==> src/rtl/tft_pkg.sv <==
// Shared ILI9341 definitions: panel defaults, command bytes, streamer FSM states
// and the address-window header table.
package tft_pkg;

    localparam int LCD_W_DEF = 240;
    localparam int LCD_H_DEF = 320;

    localparam logic [7:0] ILI_CASET = 8'h2A;
    localparam logic [7:0] ILI_RASET = 8'h2B;
    localparam logic [7:0] ILI_RAMWR = 8'h2C;

    typedef enum logic [2:0] {
        ST_IDLE,
        ST_CS_SETUP,
        ST_HDR,
        ST_PIX_HI,
        ST_PIX_LO,
        ST_CS_HOLD,
        ST_GAP
    } stream_state_e;

    // Returns {dc, byte} for header position idx (0..10).
    function automatic logic [8:0] hdr_byte(input logic [3:0] idx,
                                            input logic [15:0] w_end,
                                            input logic [15:0] h_end);
        case (idx)
            4'd0:       hdr_byte = {1'b0, ILI_CASET};
            4'd1, 4'd2: hdr_byte = {1'b1, 8'h00};
            4'd3:       hdr_byte = {1'b1, w_end[15:8]};
            4'd4:       hdr_byte = {1'b1, w_end[7:0]};
            4'd5:       hdr_byte = {1'b0, ILI_RASET};
            4'd6, 4'd7: hdr_byte = {1'b1, 8'h00};
            4'd8:       hdr_byte = {1'b1, h_end[15:8]};
            4'd9:       hdr_byte = {1'b1, h_end[7:0]};
            default:    hdr_byte = {1'b0, ILI_RAMWR};
        endcase
    endfunction

endpackage

==> src/rtl/spi_byte_tx.sv <==
// Mode-0 SPI byte shifter: SCK generation, shift register and bit counter.
// ready is combinational so a byte loaded on the final falling edge follows with no gap.
module spi_byte_tx #(
    parameter int SPI_DIV = 2
) (
    input  logic       clk,
    input  logic       reset_n,
    input  logic       load,
    input  logic [7:0] byte_in,
    input  logic       dc_in,
    output logic       ready,
    output logic       sck,
    output logic       mosi,
    output logic       dc
);

    localparam int DW = (SPI_DIV > 1) ? $clog2(SPI_DIV) : 1;
    localparam logic [DW-1:0] DIV_LAST = DW'(SPI_DIV - 1);

    logic          act_q;
    logic [7:0]    sh_q;
    logic [2:0]    bit_q;
    logic [DW-1:0] div_q;
    logic          sck_q, mosi_q, dc_q;
    logic          tick;

    assign tick  = (div_q == DIV_LAST);
    assign ready = !act_q || (sck_q && tick && bit_q == 3'd7);
    assign sck   = sck_q;
    assign mosi  = mosi_q;
    assign dc    = dc_q;

    always_ff @(posedge clk or negedge reset_n) begin
        if (!reset_n) begin
            act_q  <= 1'b0;
            sh_q   <= '0;
            bit_q  <= '0;
            div_q  <= '0;
            sck_q  <= 1'b0;
            mosi_q <= 1'b0;
            dc_q   <= 1'b0;
        end else if (load && ready) begin
            act_q  <= 1'b1;
            sh_q   <= byte_in;
            bit_q  <= '0;
            div_q  <= '0;
            sck_q  <= 1'b0;
            mosi_q <= byte_in[7];
            dc_q   <= dc_in;
        end else if (act_q) begin
            if (!tick) begin
                div_q <= div_q + 1'b1;
            end else begin
                div_q <= '0;
                if (!sck_q) begin
                    sck_q <= 1'b1;
                end else begin
                    // falling edge: next bit goes out at the start of its low phase
                    sck_q <= 1'b0;
                    if (bit_q == 3'd7) begin
                        act_q <= 1'b0;
                    end else begin
                        bit_q  <= bit_q + 1'b1;
                        sh_q   <= {sh_q[6:0], 1'b0};
                        mosi_q <= sh_q[6];
                    end
                end
            end
        end
    end

endmodule

==> src/rtl/ili9341_frame_streamer.sv <==
// Streams one ILI9341 frame: CASET/RASET/RAMWR header then LCD_W*LCD_H RGB565 pixels.
// Define ILI9341_STREAM_CONTINUOUS_EN to restart frames back-to-back after the first start.
module ili9341_frame_streamer
    import tft_pkg::*;
#(
    parameter int LCD_W   = LCD_W_DEF,
    parameter int LCD_H   = LCD_H_DEF,
    parameter int SPI_DIV = 2
) (
    input  logic        clk,
    input  logic        reset_n,
    input  logic        start,
    input  logic [15:0] pixel_color,
    output logic        pixel_req,
    output logic        spi_cs_n,
    output logic        spi_sck,
    output logic        spi_mosi,
    output logic        spi_dc,
    output logic        busy,
    output logic        frame_done
);

    localparam int NPIX = LCD_W * LCD_H;
    localparam int PW   = $clog2(NPIX + 1);
    localparam int CW   = $clog2(2 * SPI_DIV + 1);
    localparam logic [PW-1:0] PIX_LAST   = PW'(NPIX - 1);
    localparam logic [CW-1:0] SETUP_LAST = CW'(SPI_DIV - 1);
    localparam logic [CW-1:0] HOLD_END   = CW'(SPI_DIV);
    localparam logic [CW-1:0] GAP_LAST   = CW'(2 * SPI_DIV - 1);
    localparam logic [15:0]   W_END      = 16'(LCD_W - 1);
    localparam logic [15:0]   H_END      = 16'(LCD_H - 1);

    stream_state_e state_q;
    logic [3:0]    hdr_cnt_q;
    logic [PW-1:0] pix_cnt_q;
    logic [CW-1:0] cnt_q;
    logic [15:0]   px_q;
    logic          cs_n_q, busy_q, done_q, req_q;
    logic          tx_ready, tx_load;
    logic [8:0]    tx_word;

    // Load is combinational against ready so bytes run back-to-back.
    always_comb begin
        tx_load = 1'b0;
        tx_word = hdr_byte(hdr_cnt_q, W_END, H_END);
        case (state_q)
            ST_CS_SETUP: tx_load = tx_ready && (cnt_q == SETUP_LAST);
            ST_HDR:      tx_load = tx_ready;
            ST_PIX_HI: begin
                tx_load = tx_ready;
                tx_word = {1'b1, pixel_color[15:8]};
            end
            ST_PIX_LO: begin
                tx_load = tx_ready;
                tx_word = {1'b1, px_q[7:0]};
            end
            default: ;
        endcase
    end

    always_ff @(posedge clk or negedge reset_n) begin
        if (!reset_n) begin
            state_q   <= ST_IDLE;
            hdr_cnt_q <= '0;
            pix_cnt_q <= '0;
            cnt_q     <= '0;
            px_q      <= '0;
            cs_n_q    <= 1'b1;
            busy_q    <= 1'b0;
            done_q    <= 1'b0;
            req_q     <= 1'b0;
        end else begin
            req_q  <= 1'b0;
            done_q <= 1'b0;
            case (state_q)
                ST_IDLE: begin
                    hdr_cnt_q <= '0;
                    pix_cnt_q <= '0;
                    cnt_q     <= '0;
                    if (start) begin
                        busy_q  <= 1'b1;
                        cs_n_q  <= 1'b0;
                        state_q <= ST_CS_SETUP;
                    end
                end
                ST_CS_SETUP: begin
                    if (tx_load) begin
                        hdr_cnt_q <= 4'd1;
                        state_q   <= ST_HDR;
                    end else begin
                        cnt_q <= cnt_q + 1'b1;
                    end
                end
                ST_HDR: begin
                    if (tx_load) begin
                        hdr_cnt_q <= hdr_cnt_q + 1'b1;
                        if (hdr_cnt_q == 4'd10) state_q <= ST_PIX_HI;
                    end
                end
                ST_PIX_HI: begin
                    if (tx_load) begin
                        px_q    <= pixel_color;
                        req_q   <= 1'b1;
                        state_q <= ST_PIX_LO;
                    end
                end
                ST_PIX_LO: begin
                    if (tx_load) begin
                        pix_cnt_q <= pix_cnt_q + 1'b1;
                        cnt_q     <= '0;
                        state_q   <= (pix_cnt_q == PIX_LAST) ? ST_CS_HOLD : ST_PIX_HI;
                    end
                end
                ST_CS_HOLD: begin
                    // count starts on the edge the final SCK fall completes
                    if (tx_ready) begin
                        if (cnt_q == HOLD_END) begin
                            cs_n_q  <= 1'b1;
                            cnt_q   <= '0;
                            state_q <= ST_GAP;
                        end else begin
                            cnt_q <= cnt_q + 1'b1;
                        end
                    end
                end
                ST_GAP: begin
                    if (cnt_q == GAP_LAST) begin
                        done_q <= 1'b1;
`ifdef ILI9341_STREAM_CONTINUOUS_EN
                        cs_n_q    <= 1'b0;
                        cnt_q     <= '0;
                        hdr_cnt_q <= '0;
                        pix_cnt_q <= '0;
                        state_q   <= ST_CS_SETUP;
`else
                        busy_q  <= 1'b0;
                        state_q <= ST_IDLE;
`endif
                    end else begin
                        cnt_q <= cnt_q + 1'b1;
                    end
                end
                default: state_q <= ST_IDLE;
            endcase
        end
    end

    spi_byte_tx #(.SPI_DIV(SPI_DIV)) u_tx (
        .clk     (clk),
        .reset_n (reset_n),
        .load    (tx_load),
        .byte_in (tx_word[7:0]),
        .dc_in   (tx_word[8]),
        .ready   (tx_ready),
        .sck     (spi_sck),
        .mosi    (spi_mosi),
        .dc      (spi_dc)
    );

    assign spi_cs_n   = cs_n_q;
    assign busy       = busy_q;
    assign frame_done = done_q;
    assign pixel_req  = req_q;

endmodule
==> config.mk <==
export PLATFORM = asap7
export DESIGN_NAME = ili9341_frame_streamer
export DESIGN_NICKNAME = d
export VERILOG_FILES = /design/src/rtl/tft_pkg.sv /design/src/rtl/spi_byte_tx.sv /design/src/rtl/ili9341_frame_streamer.sv
export SDC_FILE = /design/constraint.sdc
export NUM_CORES = 1
export LEC_CHECK = 0
export BUFFER_PORTS_ARGS = -buffer_cell BUFx2_ASAP7_75t_R
export CORE_AREA = 1 1 13.9 14.1
export CORNER = TC
export CTS_CLUSTER_SIZE = 14
export DETAILED_ROUTE_END_ITERATION = 7
export DIE_AREA = 0 0 14.9 15.1
export GPL_TIMING_DRIVEN = 1
export PLACE_DENSITY = 0.56
export RECOVER_POWER = 50
export REMOVE_ABC_BUFFERS = 1
export SETUP_SLACK_MARGIN = 15.0
export SLEW_MARGIN = 20
export SYNTH_ARGS = -nofsm -noshare
export SYNTH_HDL_FRONTEND = slang
export SYNTH_SLANG_ARGS = --single-unit
export TNS_END_PERCENT = 30
==> constraint.sdc <==
# times in ps, capacitances in fF
create_clock -name clk -period 300 [get_ports clk]
set_input_delay 15 -clock clk [delete_from_list [all_inputs] [get_ports clk]]
set_output_delay 15 -clock clk [all_outputs]
set_load 5 [all_outputs]
==> asap7_excerpts/config.mk <==
# From asap7/config.mk (excerpt)
# A value set with ?= is a default, which the design's own settings replace.
export DONT_USE_CELLS          = *x1p*_ASAP7* *xp*_ASAP7*
export DONT_USE_CELLS          += SDF* ICG*
export IO_PLACER_H             ?= M4
export IO_PLACER_V             ?= M5
export MIN_ROUTING_LAYER       ?= M2
export MIN_CLK_ROUTING_LAYER   ?= M4
export MAX_ROUTING_LAYER       ?= M7
==> asap7_excerpts/tech.lef <==
# From asap7/lef/asap7_tech_1x_201209.lef (excerpt)
LAYER M1
  TYPE ROUTING ;
  DIRECTION VERTICAL ;
  PITCH 0.036 ;
  WIDTH 0.018 ;
END M1
LAYER M2
  TYPE ROUTING ;
  DIRECTION HORIZONTAL ;
  WIDTH 0.018 ;
  PITCH 0.045 0.036 ;
END M2
LAYER M3
  TYPE ROUTING ;
  DIRECTION VERTICAL ;
  PITCH 0.036 ;
  WIDTH 0.018 ;
END M3
LAYER M4
  TYPE ROUTING ;
  DIRECTION HORIZONTAL ;
  PITCH 0.048 ;
  WIDTH 0.024 ;
END M4
LAYER M5
  TYPE ROUTING ;
  DIRECTION VERTICAL ;
  PITCH 0.048 ;
  WIDTH 0.024 ;
END M5
LAYER M6
  TYPE ROUTING ;
  DIRECTION HORIZONTAL ;
  PITCH 0.064 ;
  WIDTH 0.032 ;
END M6
LAYER M7
  TYPE ROUTING ;
  DIRECTION VERTICAL ;
  PITCH 0.064 ;
  WIDTH 0.032 ;
  TYPE ROUTING ;
  DIRECTION VERTICAL ;
END M7
# From asap7/lef/asap7sc7p5t_28_R_1x_220121a.lef (excerpt)
SITE asap7sc7p5t
  CLASS CORE ;
  SIZE 0.054 BY 0.270 ;
END asap7sc7p5t
==> asap7_excerpts/setRC.tcl <==
# From asap7/setRC.tcl (excerpt)
# kohm/um and fF/um, for estimates until the routed wires are extracted.
set_layer_rc -layer M2 -resistance 4.62311E-02 -capacitance 1.84542E-01
set_layer_rc -layer M3 -resistance 3.63251E-02 -capacitance 1.53955E-01
set_layer_rc -layer M4 -resistance 2.03083E-02 -capacitance 1.89434E-01
set_layer_rc -layer M5 -resistance 1.93005E-02 -capacitance 1.71593E-01
set_layer_rc -layer M6 -resistance 1.18619E-02 -capacitance 1.76146E-01
set_layer_rc -layer M7 -resistance 1.25311E-02 -capacitance 1.47030E-01
set_wire_rc -signal -resistance 3.23151E-02 -capacitance 1.73323E-01
set_wire_rc -clock -resistance 5.13971E-02 -capacitance 1.44549E-01
==> asap7_excerpts/cells.lib <==
/* Excerpt of the cell library that the flow read, with its values unchanged. Cells: for some kinds
   of gate, the type with the most instances after synthesis of the first run. Some cells of the
   worst setup path after synthesis of the first run are included. Delay tables are given for some
   arcs of that path. Further tables are examples, with their first few index points only. All files
   have the units and conditions of the first. Everything else is left out. */
/* asap7/lib/NLDM/asap7sc7p5t_AO_RVT_TT_nldm_211120.lib.gz */
library (asap7sc7p5t_AO_RVT_TT_nldm_211120) {
  delay_model : table_lookup;
  capacitive_load_unit (1,ff);
  leakage_power_unit : "1pW";
  time_unit : "1ps";
  voltage_unit : "1V";
  nom_temperature : 25;
  nom_voltage : 0.7;
  operating_conditions (PVT_0P7V_25C) {
    process : 1;
    temperature : 25;
    voltage : 0.7;
  }
  power_lut_template (power_template_7x7_x1) {
    variable_1 : input_transition_time;
    variable_2 : total_output_net_capacitance;
  }
  cell (AO21x1_ASAP7_75t_R) {
    area : 0.08748;
    leakage_power () {
      value : 121.333;
    }
    pin (Y) {
      direction : output;
      function : "(A1 * A2) + (B)";
      internal_power () {
        related_pin : "B";
        when : "(!A1 * !A2)";
        rise_power (power_template_7x7_x1) {
          index_1 ("5, 10, 20");
          index_2 ("0.72, 1.44, 2.88");
          values ( \
            "0.101072, 0.105126, 0.108445", \
            "0.096912, 0.100737, 0.104178", \
            "0.092836, 0.0960597, 0.100402" \
          );
        }
      }
    }
    pin (A1) {
      direction : input;
      capacitance : 0.556025;
    }
    pin (A2) {
      direction : input;
      capacitance : 0.57002;
    }
    pin (B) {
      direction : input;
      capacitance : 0.570737;
    }
  }
}
/* asap7/lib/NLDM/asap7sc7p5t_INVBUF_RVT_TT_nldm_220122.lib.gz */
library (asap7sc7p5t_INVBUF_RVT_TT_nldm_211120) {
  cell (INVx1_ASAP7_75t_R) {
    area : 0.04374;
    leakage_power () {
      value : 51.1588;
    }
    pin (Y) {
      direction : output;
      function : "!A";
    }
    pin (A) {
      direction : input;
      capacitance : 0.619928;
    }
  }
}
/* asap7/lib/NLDM/asap7sc7p5t_SEQ_RVT_TT_nldm_220123.lib */
library (asap7sc7p5t_SEQ_RVT_TT_nldm_220123) {
  power_lut_template (passive_power_template_7x1) {
    variable_1 : input_transition_time;
  }
  cell (DFFASRHQNx1_ASAP7_75t_R) {
    area : 0.37908;
    leakage_power () {
      value : 288.555;
    }
    pin (QN) {
      direction : output;
      function : "IQN";
    }
    pin (CLK) {
      direction : input;
      capacitance : 0.462899;
      internal_power () {
        when : "(!D * !RESETN * !SETN * !QN)";
        rise_power (passive_power_template_7x1) {
          index_1 ("5, 10, 20");
          values ( \
            "0.267014, 0.264108, 0.259228" \
          );
        }
      }
    }
    pin (D) {
      direction : input;
      capacitance : 0.561679;
    }
    pin (RESETN) {
      direction : input;
      capacitance : 0.73979;
    }
    pin (SETN) {
      direction : input;
      capacitance : 1.07945;
    }
    ff (IQN,IQNN) {
      clear : "!SETN";
      clocked_on : "CLK";
      next_state : "!D";
      preset : "!RESETN";
    }
  }
}
/* asap7/lib/NLDM/asap7sc7p5t_SIMPLE_RVT_TT_nldm_211120.lib.gz */
library (asap7sc7p5t_SIMPLE_RVT_TT_nldm_211120) {
  lu_table_template (delay_template_7x7_x1) {
    variable_1 : input_net_transition;
    variable_2 : total_output_net_capacitance;
  }
  cell (AND2x4_ASAP7_75t_R) {
    area : 0.1458;
    pin (Y) {
      direction : output;
      function : "(A * B)";
      timing () {
        related_pin : "B";
        timing_sense : positive_unate;
        timing_type : combinational;
        cell_rise (delay_template_7x7_x1) {
          index_1 ("5, 10, 20, 40, 80, 160, 320");
          index_2 ("2.88, 5.76, 11.52, 23.04, 46.08, 92.16, 184.32");
          values ( \
            "18.6756, 22.2682, 28.5449, 40.2857, 63.2685, 109.031, 200.424", \
            "20.1789, 23.7591, 30.0405, 41.7883, 64.7817, 110.548, 201.936", \
            "23.3771, 26.9482, 33.2286, 44.9868, 67.9941, 113.772, 205.17", \
            "28.2726, 31.9331, 38.3142, 50.109, 73.11, 118.879, 210.289", \
            "34.775, 38.4717, 44.768, 56.6828, 79.77, 125.643, 216.998", \
            "43.2358, 47.1337, 53.5716, 65.3114, 88.4222, 134.665, 225.958", \
            "53.4335, 57.8262, 64.5998, 76.3532, 99.2799, 145.099, 236.736" \
          );
        }
      }
    }
    pin (A) {
      direction : input;
      capacitance : 1.02282;
    }
    pin (B) {
      direction : input;
      capacitance : 0.986417;
    }
  }
  cell (NAND2x1_ASAP7_75t_R) {
    area : 0.08748;
    leakage_power () {
      value : 91.2355;
    }
    pin (Y) {
      direction : output;
      function : "(!A) + (!B)";
    }
    pin (A) {
      direction : input;
      capacitance : 0.990183;
    }
    pin (B) {
      direction : input;
      capacitance : 0.990331;
    }
  }
  cell (OR5x1_ASAP7_75t_R) {
    area : 0.11664;
    pin (Y) {
      direction : output;
      function : "(A) + (B) + (C) + (D) + (E)";
      timing () {
        related_pin : "E";
        timing_sense : positive_unate;
        timing_type : combinational;
        cell_fall (delay_template_7x7_x1) {
          index_1 ("5, 10, 20, 40, 80, 160, 320");
          index_2 ("0.72, 1.44, 2.88, 5.76, 11.52, 23.04, 46.08");
          values ( \
            "45.4282, 49.9858, 57.2298, 69.0952, 89.6148, 127.793, 202.651", \
            "46.5301, 51.051, 58.3369, 70.1981, 90.7104, 128.885, 203.747", \
            "48.4148, 52.9409, 60.2208, 72.0801, 92.6114, 130.787, 205.631", \
            "51.6454, 56.1852, 63.4548, 75.3126, 95.836, 134.026, 208.878", \
            "56.4926, 61.1164, 68.4875, 80.4544, 101.062, 139.182, 214.048", \
            "62.7173, 67.5539, 75.1443, 87.3886, 108.389, 146.953, 221.826", \
            "71.0968, 76.2651, 84.3625, 97.1768, 118.579, 157.382, 232.573" \
          );
        }
      }
    }
    pin (A) {
      direction : input;
      capacitance : 0.516661;
    }
    pin (B) {
      direction : input;
      capacitance : 0.469667;
    }
    pin (C) {
      direction : input;
      capacitance : 0.468006;
    }
    pin (D) {
      direction : input;
      capacitance : 0.468636;
    }
    pin (E) {
      direction : input;
      capacitance : 0.505944;
    }
  }
}
---- Use of the excerpt's cells after synthesis of the first run ----
instances and area
  library cell                   number  area of all instances (um^2)
  DFFASRHQNx1                    54      20.470
  INVx1                          42      1.837
  AO21x1                         35      3.062
  NAND2x1                        24      2.100
  OR5x1                          11      1.283
  AND2x4                         1       0.146
  types not in the excerpt (28)  193     20.004
  all cells                      360     48.901

---- Cell delays on the worst setup path before layout of the first run ----
Ideal clock, no wire load.
start of the path
  kind .................................... register to register
  clock arrival at the launching flip-flop .. 0.0 ps
arcs
  library cell  timing arc  edges       slew at the input (ps)  fanout  load (fF)  cell delay (ps)  arrival at the output (ps)
  DFFASRHQNx1   CLK->QN     rise->fall  0.0                     5       3.38       67.8             67.8
  OR4x1         D->Y        fall->fall  41.3                    3       1.58       47.8             115.7
  OR5x1         E->Y        fall->fall  20.3                    5       2.61       58.9             174.6
  OR4x1         D->Y        fall->fall  29.8                    5       3.17       53.0             227.6
  OR4x1         D->Y        fall->fall  30.8                    1       0.96       42.8             270.4
  XOR2x2        B->Y        fall->rise  16.2                    1       0.99       35.2             305.6
  AND2x4        B->Y        rise->rise  11.1                    1       0.56       17.6             323.2
at the end point
  arrival ................................. 323.2 ps
  required time ........................... 281.5 ps
  path slack .............................. -41.8 ps

==> results of run 1 <==
[registers in the layout (all words and copies together) (netlist names)]
name,count
u_tx.div_q,1
hdr_cnt_q,4
state_q,3
u_tx.bit_q,3
pix_cnt_q,17
u_tx.act_q,1
pixel_req,1
u_tx.sh_q,7
u_tx.sck,1
frame_done,1
busy,1
u_tx.mosi,1
u_tx.dc,1
px_q,8
spi_cs_n,1
cnt_q,3
[placed cells by master (no fill, tap or decap), types with 8 or more instances in the layout]
cell type / count
OR5x1_ASAP7_75t_R: 11
NOR2x1_ASAP7_75t_R: 13
DFFASRHQNx1_ASAP7_75t_R: 54
OR2x2_ASAP7_75t_R: 10
INVx1_ASAP7_75t_R: 40
TIEHIx1_ASAP7_75t_R: 54
AND3x1_ASAP7_75t_R: 23
AND2x2_ASAP7_75t_R: 18
OR3x1_ASAP7_75t_R: 15
BUFx2_ASAP7_75t_R: 53
OR4x1_ASAP7_75t_R: 9
NAND2x1_ASAP7_75t_R: 23
OAI21x1_ASAP7_75t_R: 8
BUFx3_ASAP7_75t_R: 65
AO21x1_ASAP7_75t_R: 33
AOI21x1_ASAP7_75t_R: 8
[logic make-up after synthesis]
logic type | after synthesis | synth area share [%]
simple gates | 136 | 25.79
compound gates | 92 | 21.44
other cells | 1 | 0.08945
buf+inv | 67 | 7.513
xor+xnor | 10 | 3.309
flops | 54 | 41.86
[worst min-delay path: cells and delay by family]
family                 cells  cell delay (ps)
buffers and inverters      3               48
AO/OA/AOI/OAI              1               20
[power breakdown]
part           switching (W)  internal, W
clock network      0.0000657    0.0000587
registers                  0     0.000120
logic              0.0000123   0.00000779
[worst min-delay path by stage]
stage | start | to | slack, ps | depth (start not counted)
after CTS | pixel_color[7] | px_q[7] | 4 | 4
after detailed placement | reset_n | u_tx.bit_q[0] | 38 | 1
after global placement | reset_n | u_tx.bit_q[0] | 39 | 1
after floorplan | reset_n | spi_cs_n | -12 | 0
after global routing | pixel_color[6] | px_q[6] | 1 | 4
final | pixel_color[6] | px_q[6] | 4 | 4
[cell type report]
class | count | share of cell area, %
multi-input combinational | 238 | 38.97
sequential | 54 | 31.97
inverter | 42 | 2.915
clock buffer | 8 | 1.503
tie | 54 | 3.689
tap | 96 | 4.373
timing repair buffer | 125 | 16.58
[metal layers]
layer	vias up	GRT usage, %
M4	24	1.178
M2	2219	13.68
M3	164	12.23
M5	0	1.286
M6	0	0
M7	-	0
M1	1527	-
[timing repair]
action	in CTS	in global routing
hold endpoints to repair	34	0
setup buffers	7	8
pin swaps	32	24
hold buffers	25	0
endpoints found under the setup margin	38	41
gates resized for setup	9	6
[stage by stage]
| step | power [W] | hold slack [ps] |
|---|---|---|
| 6_report | 0.0002642 | 4.243 |
| 5_1_grt | 0.0002745 | 1.057 |
| 2_1_floorplan | 0.0001293 | -11.67 |
| 3_5_place_dp | 0.0001385 | 38.02 |
| 3_3_place_gp | 0.0001385 | 39.06 |
| 4_1_cts | 0.0002677 | 3.634 |
==> PnR_summary.wiki, run 1 <==
{| class="wikitable"
! Metric !! Value
|-
| Run status || finished with violations
|-
| Violated checks || setup timing
|-
| Flip-flop cell with the highest count after synthesis || DFFASRHQNx1_ASAP7_75t_R
|-
| Share of the yosys chip area belonging to registers || 41.86%
|-
| Placement Setup Slack || -35.85 ps
|-
| Worst hold path type || in -> reg
|-
| Master cell of the clock root buffer || BUFx4_ASAP7_75t_R
|-
| CTS tree || built
|-
| Count of unresolved DRC violations after routing || 0
|-
| Most numerous cell types in the synthesized netlist || DFFASRHQNx1_ASAP7_75t_R, INVx1_ASAP7_75t_R, AO21x1_ASAP7_75t_R, BUFx2_ASAP7_75t_R, NAND2x1_ASAP7_75t_R
|-
| Worst Tran Pin Value || 99.88 ps
|-
| Maximum number of pins on one net before global-route repair || 22
|-
| GP Congestion || 0.5709
|-
| Number of optimization iterations in the first detailed-route pass || 3
|-
| Launch point of the worst reg-to-reg path || pix_cnt_q[3]
|-
| Total standard cell area after synthesis || 48.90 um2
|-
| Maximum number of buffers from clock root to sink || 2
|-
| Final setup violating endpoints || 11
|-
| Post-route antenna net violation count || 0
|-
| Total negative slack || -83.54 ps
|-
| Placeable Area || 166.6 um2
|-
| Floorplan row count || 48
|-
| Post-Synthesis Cells || 360
|-
| Horiz. Die Dim || 14.90 um
|-
| Net total in the final layout || 539
|-
| Cell Area, Placed || 59.37 um2
|-
| CP Data Arrival Time || 366 ps
|-
| Die Outline Area || 225.0 um2
|-
| Worst vdd ir || 0.001970 V
|-
| Crit Path Category || reg -> reg
|-
| Floorplan die height || 15.10 um
|-
| Count of antenna diodes in the layout || 0
|-
| Cell count after placement || 569
|-
| Sum of routed wire segments on M2 || 456 um
|-
| Finished Core Util || 38.44%
|-
| Static Leak || 61.59 nW
|-
| Period utilization || 107.5%
|-
| Buffers on Ports || 25
|-
| Total via count after detailed routing || 3,934
|-
| Most frequent cell on the critical path || OR4x1_ASAP7_75t_R
|-
| Total stage count of the critical path || 6
|-
| Area growth, synth to finish || 30.92%
|-
| Total M4 wirelength after detailed routing || 60 um
|-
| Buffers plus inverters on the worst setup path || 0
|-
| Number of DRC markers in iteration 0 || 64
|-
| Post-layout instance area || 64.02 um2
|-
| YS warnings || 1
|-
| Biggest cell delay along the critical path || 65 ps
|-
| Final Non-Filler Cells || 617
|-
| Clock sink total || 54
|-
| Portion of synthesized cell area occupied by the leading cell type || 41.86%
|-
| Number of ports placed on the die boundary || 26
|-
| Cell taking the most area after synthesis || DFFASRHQNx1_ASAP7_75t_R
|-
| Number of cells on the worst reg-to-reg path || 6
|-
| Wire length of the first global-routing pass || 1727 um
|-
| Clock transition at the registers of the reported paths || 30 ps
|-
| Initial core utilization || 29.36%
|-
| Routed wire per std cell || 1.760 um
|-
| Cell chain of the critical path || OR4x1 > OR5x1 > OR4x1 > OR4x1 > XOR2x2 > AND2x4
|-
| Slowest cell on the critical path || DFFASRHQNx1_ASAP7_75t_R
|-
| Number of H-tree levels || 2
|-
| Worst max-slew margin expressed relative to the limit || 68.79%
|-
| Max FO, Critical Path || 5
|-
| Combined global-route utilization of all metal layers || 5.869%
|-
| Final critical path time including I/O delays and setup || 322.5 ps
|-
| Max Clk Rate || 3101 MHz
|-
| Dpl hpwl || 805.5 um
|-
| Final global-route overflow total || 0
|-
| Total detailed-routing wirelength || 1086 um
|-
| Critical Path Sink Type || flip-flop
|-
| Power density cells || 4127 nW/um2
|-
| Type of element launching the critical path || flip-flop
|-
| Insertion delay to the later sink of the worst-skew pair || 60 ps
|-
| Synthesized flop and latch total || 54
|-
| Fill cell instance count of the final layout || 843
|-
| Via-per-instance ratio || 6.376
|-
| Top cell family by delay on the critical path || simple AND/OR/NAND/NOR gates
|-
| Setup skew after layout || 4.587 ps
|-
| Slew Limit Fails || 0
|-
| Unrepaired setup endpoints after global routing || yes
|-
| Final Worst Setup Slack || -22.49 ps
|-
| Vias in the first global route || 3,556
|-
| Data required time at the worst endpoint || 343 ps
|-
| Reg2Reg Setup Slack || -22 ps
|-
| M3 layer wire length in the routed design || 546 um
|-
| Footprint of the multi-input gates || 24.95 um2
|-
| Count of distinct cell types in the synthesized netlist || 34
|-
| DR top layer || M5
|-
| Count leader, synth || DFFASRHQNx1_ASAP7_75t_R
|-
| Avg Cell Area, Syn || 0.1358 um2
|-
| Sequential standard cell area || 20.47 um2
|-
| Max-capacitance violation count || 0
|-
| Share of cells above drive strength 1 || 38.20%
|-
| CTS Buf Count || 5
|-
| Endpoints failing hold || 0
|-
| Leading cell types by total area after synthesis || DFFASRHQNx1_ASAP7_75t_R, AO21x1_ASAP7_75t_R, NAND2x1_ASAP7_75t_R
|-
| Capturing point of the worst reg2reg path || pix_cnt_q[13]
|-
| Worst setup endpoint || pix_cnt_q[13]
|-
| Startpoint of the most critical setup path || pix_cnt_q[3]
|-
| Post-synthesis async set-or-reset flop share || 100.0%
|}
(Power assumes the default switching activity.)
==> run 2: changes to the inputs <==
--- a/config.mk
+++ b/config.mk
@@ -8,6 +8,7 @@
 export BUFFER_PORTS_ARGS = -buffer_cell BUFx2_ASAP7_75t_R
 export CORE_AREA = 1 1 13.9 14.1
 export CORNER = TC
+export CTS_BUF_LIST = BUFx4_ASAP7_75t_R
 export CTS_CLUSTER_SIZE = 14
 export DETAILED_ROUTE_END_ITERATION = 7
 export DIE_AREA = 0 0 14.9 15.1
==> PnR_summary.wiki, run 2 (synthesized netlist as in run 1, its figures left out) <==
{| class="wikitable"
! Metric !! Value
|-
| Cell depth of the worst min-delay path || 4
|-
| Setup skew after layout || 4.569 ps
|-
| Launch point of the worst reg-to-reg path || pix_cnt_q[3]
|-
| Unrepaired setup endpoints after global routing || yes
|-
| Critical Path Sink Type || flip-flop
|-
| Count of unresolved DRC violations after routing || 0
|-
| Sequential standard cell area || 20.47 um2
|-
| Placement Setup Slack || -35.85 ps
|-
| Top Registers || pix_cnt_q (17), px_q (8), u_tx.sh_q (7)
|-
| Static Leak || 61.09 nW
|-
| Worst vdd ir || 0.001843 V
|-
| Net total in the final layout || 538
|-
| Clock transition at the registers of the reported paths || 30 ps
|-
| Final global-route overflow total || 0
|-
| Clock sink total || 54
|-
| Initial core utilization || 29.36%
|-
| Share of cells above drive strength 1 || 38.08%
|-
| Final setup violating endpoints || 13
|-
| Horiz. Die Dim || 14.90 um
|-
| DR top layer || M5
|-
| Sum of routed wire segments on M2 || 462 um
|-
| CTS tree || built
|-
| Max Clk Rate || 3100 MHz
|-
| Total detailed-routing wirelength || 1089 um
|-
| Run status || finished with violations
|-
| Number of optimization iterations in the first detailed-route pass || 2
|-
| Number of DRC markers in iteration 0 || 59
|-
| GP Congestion || 0.5709
|-
| Max FFs per register || 17
|-
| CTS Buf Count || 5
|-
| CP Data Arrival Time || 366 ps
|-
| Worst hold path type || in -> reg
|-
| Count of antenna diodes in the layout || 0
|-
| Most common cell after layout, fill and taps aside || BUFx3_ASAP7_75t_R
|-
| Number of cells on the worst reg-to-reg path || 6
|-
| Total M4 wirelength after detailed routing || 56 um
|-
| Maximum number of pins on one net before global-route repair || 22
|-
| Number of H-tree levels || 2
|-
| Worst max-slew margin expressed relative to the limit || 69.30%
|-
| Floorplan die height || 15.10 um
|-
| Floorplan row count || 48
|-
| Cell count after placement || 569
|-
| Violated checks || setup timing
|-
| Footprint of the multi-input gates || 25.00 um2
|-
| Vias in the first global route || 3,545
|-
| Routed wire per std cell || 1.768 um
|-
| Data required time at the worst endpoint || 343 ps
|-
| Insertion delay to the later sink of the worst-skew pair || 60 ps
|-
| Die Outline Area || 225.0 um2
|-
| Worst hold-check slack || 4.131 ps
|-
| Endpoints failing hold || 0
|-
| Worst Tran Pin Value || 98.25 ps
|-
| Wire length of the first global-routing pass || 1728 um
|-
| Final Non-Filler Cells || 616
|-
| Maximum number of buffers from clock root to sink || 2
|-
| Area growth, synth to finish || 30.38%
|-
| Total via count after detailed routing || 3,949
|-
| Power density cells || 3833 nW/um2
|-
| Placeable Area || 166.6 um2
|-
| Max FO, Critical Path || 5
|-
| Dpl hpwl || 805.5 um
|-
| Number of ports placed on the die boundary || 26
|-
| Final Worst Setup Slack || -22.61 ps
|-
| Slew Limit Fails || 0
|-
| Buffers on Ports || 25
|-
| M3 layer wire length in the routed design || 548 um
|-
| Register ranked first by flip-flop count || pix_cnt_q
|-
| Via-per-instance ratio || 6.411
|-
| Critical hold path startpoint || pixel_color[6]
|-
| Crit Path Category || reg -> reg
|-
| Most used cells in the layout excluding fill and tap cells || BUFx3_ASAP7_75t_R, DFFASRHQNx1_ASAP7_75t_R, TIEHIx1_ASAP7_75t_R, BUFx2_ASAP7_75t_R, INVx1_ASAP7_75t_R
|-
| Combined global-route utilization of all metal layers || 5.885%
|-
| Period utilization || 107.5%
|-
| Post-route antenna net violation count || 0
|-
| Startpoint of the most critical setup path || pix_cnt_q[3]
|-
| Type of element launching the critical path || flip-flop
|-
| Master cell of the clock root buffer || BUFx4_ASAP7_75t_R
|-
| Max-capacitance violation count || 0
|-
| Finished Core Util || 38.28%
|-
| Final critical path time including I/O delays and setup || 322.6 ps
|-
| Fill cell instance count of the final layout || 839
|}
==> run 2: changes by cell type in the layout (fill, tap and decap cells not counted) <==
cell,delta
BUFx4f_ASAP7_75t_R,+1
BUFx8_ASAP7_75t_R,-1
INVx2_ASAP7_75t_R,+2
BUFx3_ASAP7_75t_R,-1
BUFx4_ASAP7_75t_R,+1
AND2x4_ASAP7_75t_R,+1
AND2x2_ASAP7_75t_R,-1
BUFx10_ASAP7_75t_R,-1
BUFx5_ASAP7_75t_R,-1
BUFx2_ASAP7_75t_R,-1
==> run 2: repair_timing <==
action,CTS,global route
setup buffers,6,8
setup endpoints to repair,38,41
hold buffers,25,0
resized for setup,9,6
endpoints found under the hold margin,34,0
pin swaps,32,23
==> run 2: stage by stage <==
stage / TNS, ps / instance area, um2 / power [W]
after detailed placement: -224.6 / 59.37 / 0.0001385
after CTS: -89.76 / 62.83 / 0.0002472
after global routing: -215.8 / 63.76 / 0.0002550
after floorplan: -2994 / 49.38 / 0.0001293
after global placement: -136.0 / 59.37 / 0.0001385
final: -86.25 / 63.76 / 0.0002444
==> run 2: final timing paths <==
| check | end | slack (ps) |
|---|---|---|
| min reg2reg | u_tx.sh_q[0] | 56 |
| max in group asynchronous | pix_cnt_q[10] | 234 |
| min | px_q[6] | 4 |
| max reg2reg | pix_cnt_q[13] | -23 |
| max | pix_cnt_q[13] | -23 |
| min in group asynchronous | spi_cs_n | 20 |
==> run 2: cell type report <==
| class | instances | area share (%) |
|---|---|---|
| Tie cell | 54 | 3.705 |
| Tap cell | 96 | 4.391 |
| Inverter | 42 | 2.927 |
| Clock inverter | 2 | 0.1829 |
| Clock buffer | 6 | 0.9604 |
| Multi-Input combinational cell | 238 | 39.22 |
| Timing Repair Buffer | 124 | 16.51 |
| Sequential cell | 54 | 32.11 |
==> run 2: worst max-delay path: stages, from the launching register on <==
cell                     delay, ps
DFFASRHQNx1_ASAP7_75t_R         65
OR4x1_ASAP7_75t_R               46
OR5x1_ASAP7_75t_R               49
OR4x1_ASAP7_75t_R               53
OR4x1_ASAP7_75t_R               40
XOR2x2_ASAP7_75t_R              35
AND2x4_ASAP7_75t_R              18
==> run 2: report_power, final <==
group / internal [W] / switching, W
logic: 0.00000779 / 0.0000123
registers: 0.000120 / 0
clock network: 0.0000381 / 0.0000665
==> run 2: layer usage <==
layer  track usage, %  up-vias
M3              12.20      165
M1                  -     1525
M5              1.341        0
M2              13.74     2233
M4              1.178       26
M7                  0        -
M6                  0        0
==> run 3: changes to the inputs <==
--- a/config.mk
+++ b/config.mk
@@ -6,14 +6,14 @@
 export NUM_CORES = 1
 export LEC_CHECK = 0
 export BUFFER_PORTS_ARGS = -buffer_cell BUFx2_ASAP7_75t_R
-export CORE_AREA = 1 1 13.9 14.1
+export CORE_AREA = 1 1 11 11.2
 export CORNER = TC
 export CTS_BUF_LIST = BUFx4_ASAP7_75t_R
 export CTS_CLUSTER_SIZE = 14
 export DETAILED_ROUTE_END_ITERATION = 7
-export DIE_AREA = 0 0 14.9 15.1
+export DIE_AREA = 0 0 12 12.2
 export GPL_TIMING_DRIVEN = 1
-export PLACE_DENSITY = 0.56
+export PLACE_DENSITY = 0.79
 export RECOVER_POWER = 50
 export REMOVE_ABC_BUFFERS = 1
 export SETUP_SLACK_MARGIN = 15.0
==> PnR_summary.wiki, run 3 (synthesized netlist as in run 1, its figures left out) <==
{| class="wikitable"
! Metric !! Value
|-
| Run status || finished with violations
|-
| Violated checks || setup timing
|-
| Total via count after detailed routing || 3,960
|-
| Setup skew after layout || 4.771 ps
|-
| CTS Buf Count || 5
|-
| Clock transition at the registers of the reported paths || 30 ps
|-
| Max FFs per register || 17
|-
| Placeable Area || 99.26 um2
|-
| CP Data Arrival Time || 359 ps
|-
| Top cell family by delay on the critical path || simple AND/OR/NAND/NOR gates
|-
| Number of H-tree levels || 2
|-
| Critical Path Sink Type || flip-flop
|-
| Routed wire per std cell || 1.758 um
|-
| Final global-route overflow total || 0
|-
| Type of element launching the critical path || flip-flop
|-
| Worst vdd ir || 0.001927 V
|-
| Floorplan die height || 12.20 um
|-
| Most used cells in the layout excluding fill and tap cells || BUFx3_ASAP7_75t_R, DFFASRHQNx1_ASAP7_75t_R, TIEHIx1_ASAP7_75t_R, BUFx2_ASAP7_75t_R, INVx1_ASAP7_75t_R
|-
| Worst hold path type || in -> reg
|-
| Placement Setup Slack || -37.08 ps
|-
| Final setup violating endpoints || 10
|-
| Initial core utilization || 49.27%
|-
| Insertion delay to the later sink of the worst-skew pair || 60 ps
|-
| Endpoints failing hold || 0
|-
| Dpl hpwl || 741.5 um
|-
| Final Worst Setup Slack || -14.87 ps
|-
| Most frequent cell on the critical path || OR4x1_ASAP7_75t_R
|-
| Maximum number of pins on one net before global-route repair || 30
|-
| Count of antenna diodes in the layout || 0
|-
| Floorplan row count || 37
|-
| Final Non-Filler Cells || 587
|-
| Buffers plus inverters on the worst setup path || 0
|-
| Worst max-slew margin expressed relative to the limit || 58.12%
|-
| GP Congestion || 0.5468
|-
| Slowest cell on the critical path || DFFASRHQNx1_ASAP7_75t_R
|-
| Most common cell after layout, fill and taps aside || BUFx3_ASAP7_75t_R
|-
| Horiz. Die Dim || 12 um
|-
| Number of optimization iterations in the first detailed-route pass || 4
|-
| Power density cells || 3891 nW/um2
|-
| Finished Core Util || 62.69%
|-
| Number of ports placed on the die boundary || 26
|-
| Clock sink total || 54
|-
| Total detailed-routing wirelength || 1032 um
|-
| Post-route antenna net violation count || 0
|-
| Data required time at the worst endpoint || 344 ps
|-
| Die Outline Area || 146.4 um2
|-
| Vias in the first global route || 3,626
|-
| Maximum number of buffers from clock root to sink || 2
|-
| Area growth, synth to finish || 27.25%
|-
| Via-per-instance ratio || 6.746
|-
| Power, Total || 0.0002421 W
|-
| Number of DRC markers in iteration 0 || 126
|-
| Static Leak || 58.94 nW
|-
| Register ranked first by flip-flop count || pix_cnt_q
|-
| Share of cells above drive strength 1 || 36.84%
|-
| Fill cell instance count of the final layout || 509
|-
| Worst Tran Pin Value || 134.0 ps
|-
| Period utilization || 105.0%
|-
| Slew Limit Fails || 0
|-
| Max Clk Rate || 3176 MHz
|-
| Master cell of the clock root buffer || BUFx4_ASAP7_75t_R
|-
| CTS tree || built
|-
| Biggest cell delay along the critical path || 66 ps
|-
| Cell count after placement || 543
|-
| Combined global-route utilization of all metal layers || 8.473%
|-
| Final critical path time including I/O delays and setup || 314.9 ps
|-
| Buffers on Ports || 25
|-
| Count of unresolved DRC violations after routing || 0
|-
| Cell chain of the critical path || OR4x1 > OR5x1 > OR4x1 > OR4x1 > XOR2x2 > AND2x4
|-
| Max FO, Critical Path || 4
|-
| Worst hold-check slack || 4.522 ps
|-
| Net total in the final layout || 531
|-
| Wire length of the first global-routing pass || 1661 um
|-
| Top Registers || pix_cnt_q (17), px_q (8), u_tx.sh_q (7)
|-
| Unrepaired setup endpoints after global routing || yes
|-
| Crit Path Category || reg -> reg
|-
| Max-capacitance violation count || 0
|}
==> run 3: cell count changes in the layout (fill, tap and decap cells not counted), moves of 2 or more <==
cell,before,now
BUFx3_ASAP7_75t_R,64,60
BUFx6f_ASAP7_75t_R,7,5
INVx2_ASAP7_75t_R,4,2
INVx3_ASAP7_75t_R,0,3
==> run 3: worst min-delay path, cell delays in order <==
cell,delay [ps]
BUFx2_ASAP7_75t_R,15
BUFx2_ASAP7_75t_R,17
BUFx2_ASAP7_75t_R,17
AO21x1_ASAP7_75t_R,19
==> run 3: metrics by stage <==
| step | setup TNS [ps] | cell area (um2) |
|---|---|---|
| 4_1_cts | -66.22 | 61.88 |
| 6_report | -54.13 | 62.23 |
| 3_5_place_dp | -148.8 | 58.38 |
| 3_3_place_gp | -92.13 | 58.38 |
| 2_1_floorplan | -2994 | 49.38 |
| 5_1_grt | -119.0 | 62.23 |
==> run 3: path summary, 6_finish.rpt <==
path	startpoint	end	slack (ps)	cells past startpoint
min in group asynchronous	reset_n	spi_cs_n	16	5
worst min-delay path	pixel_color[7]	px_q[7]	5	4
worst min register to register	u_tx.sh_q[0]	u_tx.sh_q[0]	58	1
worst max register to register	pix_cnt_q[1]	pix_cnt_q[13]	-15	6
worst max-delay path	pix_cnt_q[1]	pix_cnt_q[13]	-15	6
max in group asynchronous	reset_n	u_tx.sh_q[1]	221	5
==> run 3: final cells by class <==
class | instances | area, um2 | share of cell area [%]
flip-flops and latches | 54 | 20.47 | 32.90
multi-input cells | 238 | 24.87 | 39.97
tie cells | 54 | 2.362 | 3.796
clock buffers | 5 | 0.5103 | 0.8201
clock inverters | 3 | 0.2041 | 0.3280
inverters | 42 | 1.881 | 3.022
well taps | 74 | 2.158 | 3.468
repair buffers | 117 | 9.769 | 15.70
==> run 3: power by group <==
group          switching [W]  internal, W
logic              0.0000123   0.00000778
registers                  0     0.000120
clock network      0.0000683    0.0000342
==> run 3: routing by layer <==
metal  wire length (um)  global-route usage [%]  vias to the layer above  part of all wire, %
M2                  382                   19.49                     2183                   37
M4                   88                   1.363                       29                  8.5
M1                    -                       -                     1510                    -
M5                   30                   2.052                        0                  2.9
M3                  531                   18.22                      238                   51
M7                    0                       0                        -                    0
M6                    0                       0                        0                    0
==> run 3: repair_timing <==
action | in CTS | in global routing
resized for setup | 10 | 2
hold buffers | 25 | 0
endpoints found under the setup margin | 37 | 31
setup buffers | 7 | 4
hold endpoints to repair | 41 | 0
pin swaps | 24 | 17
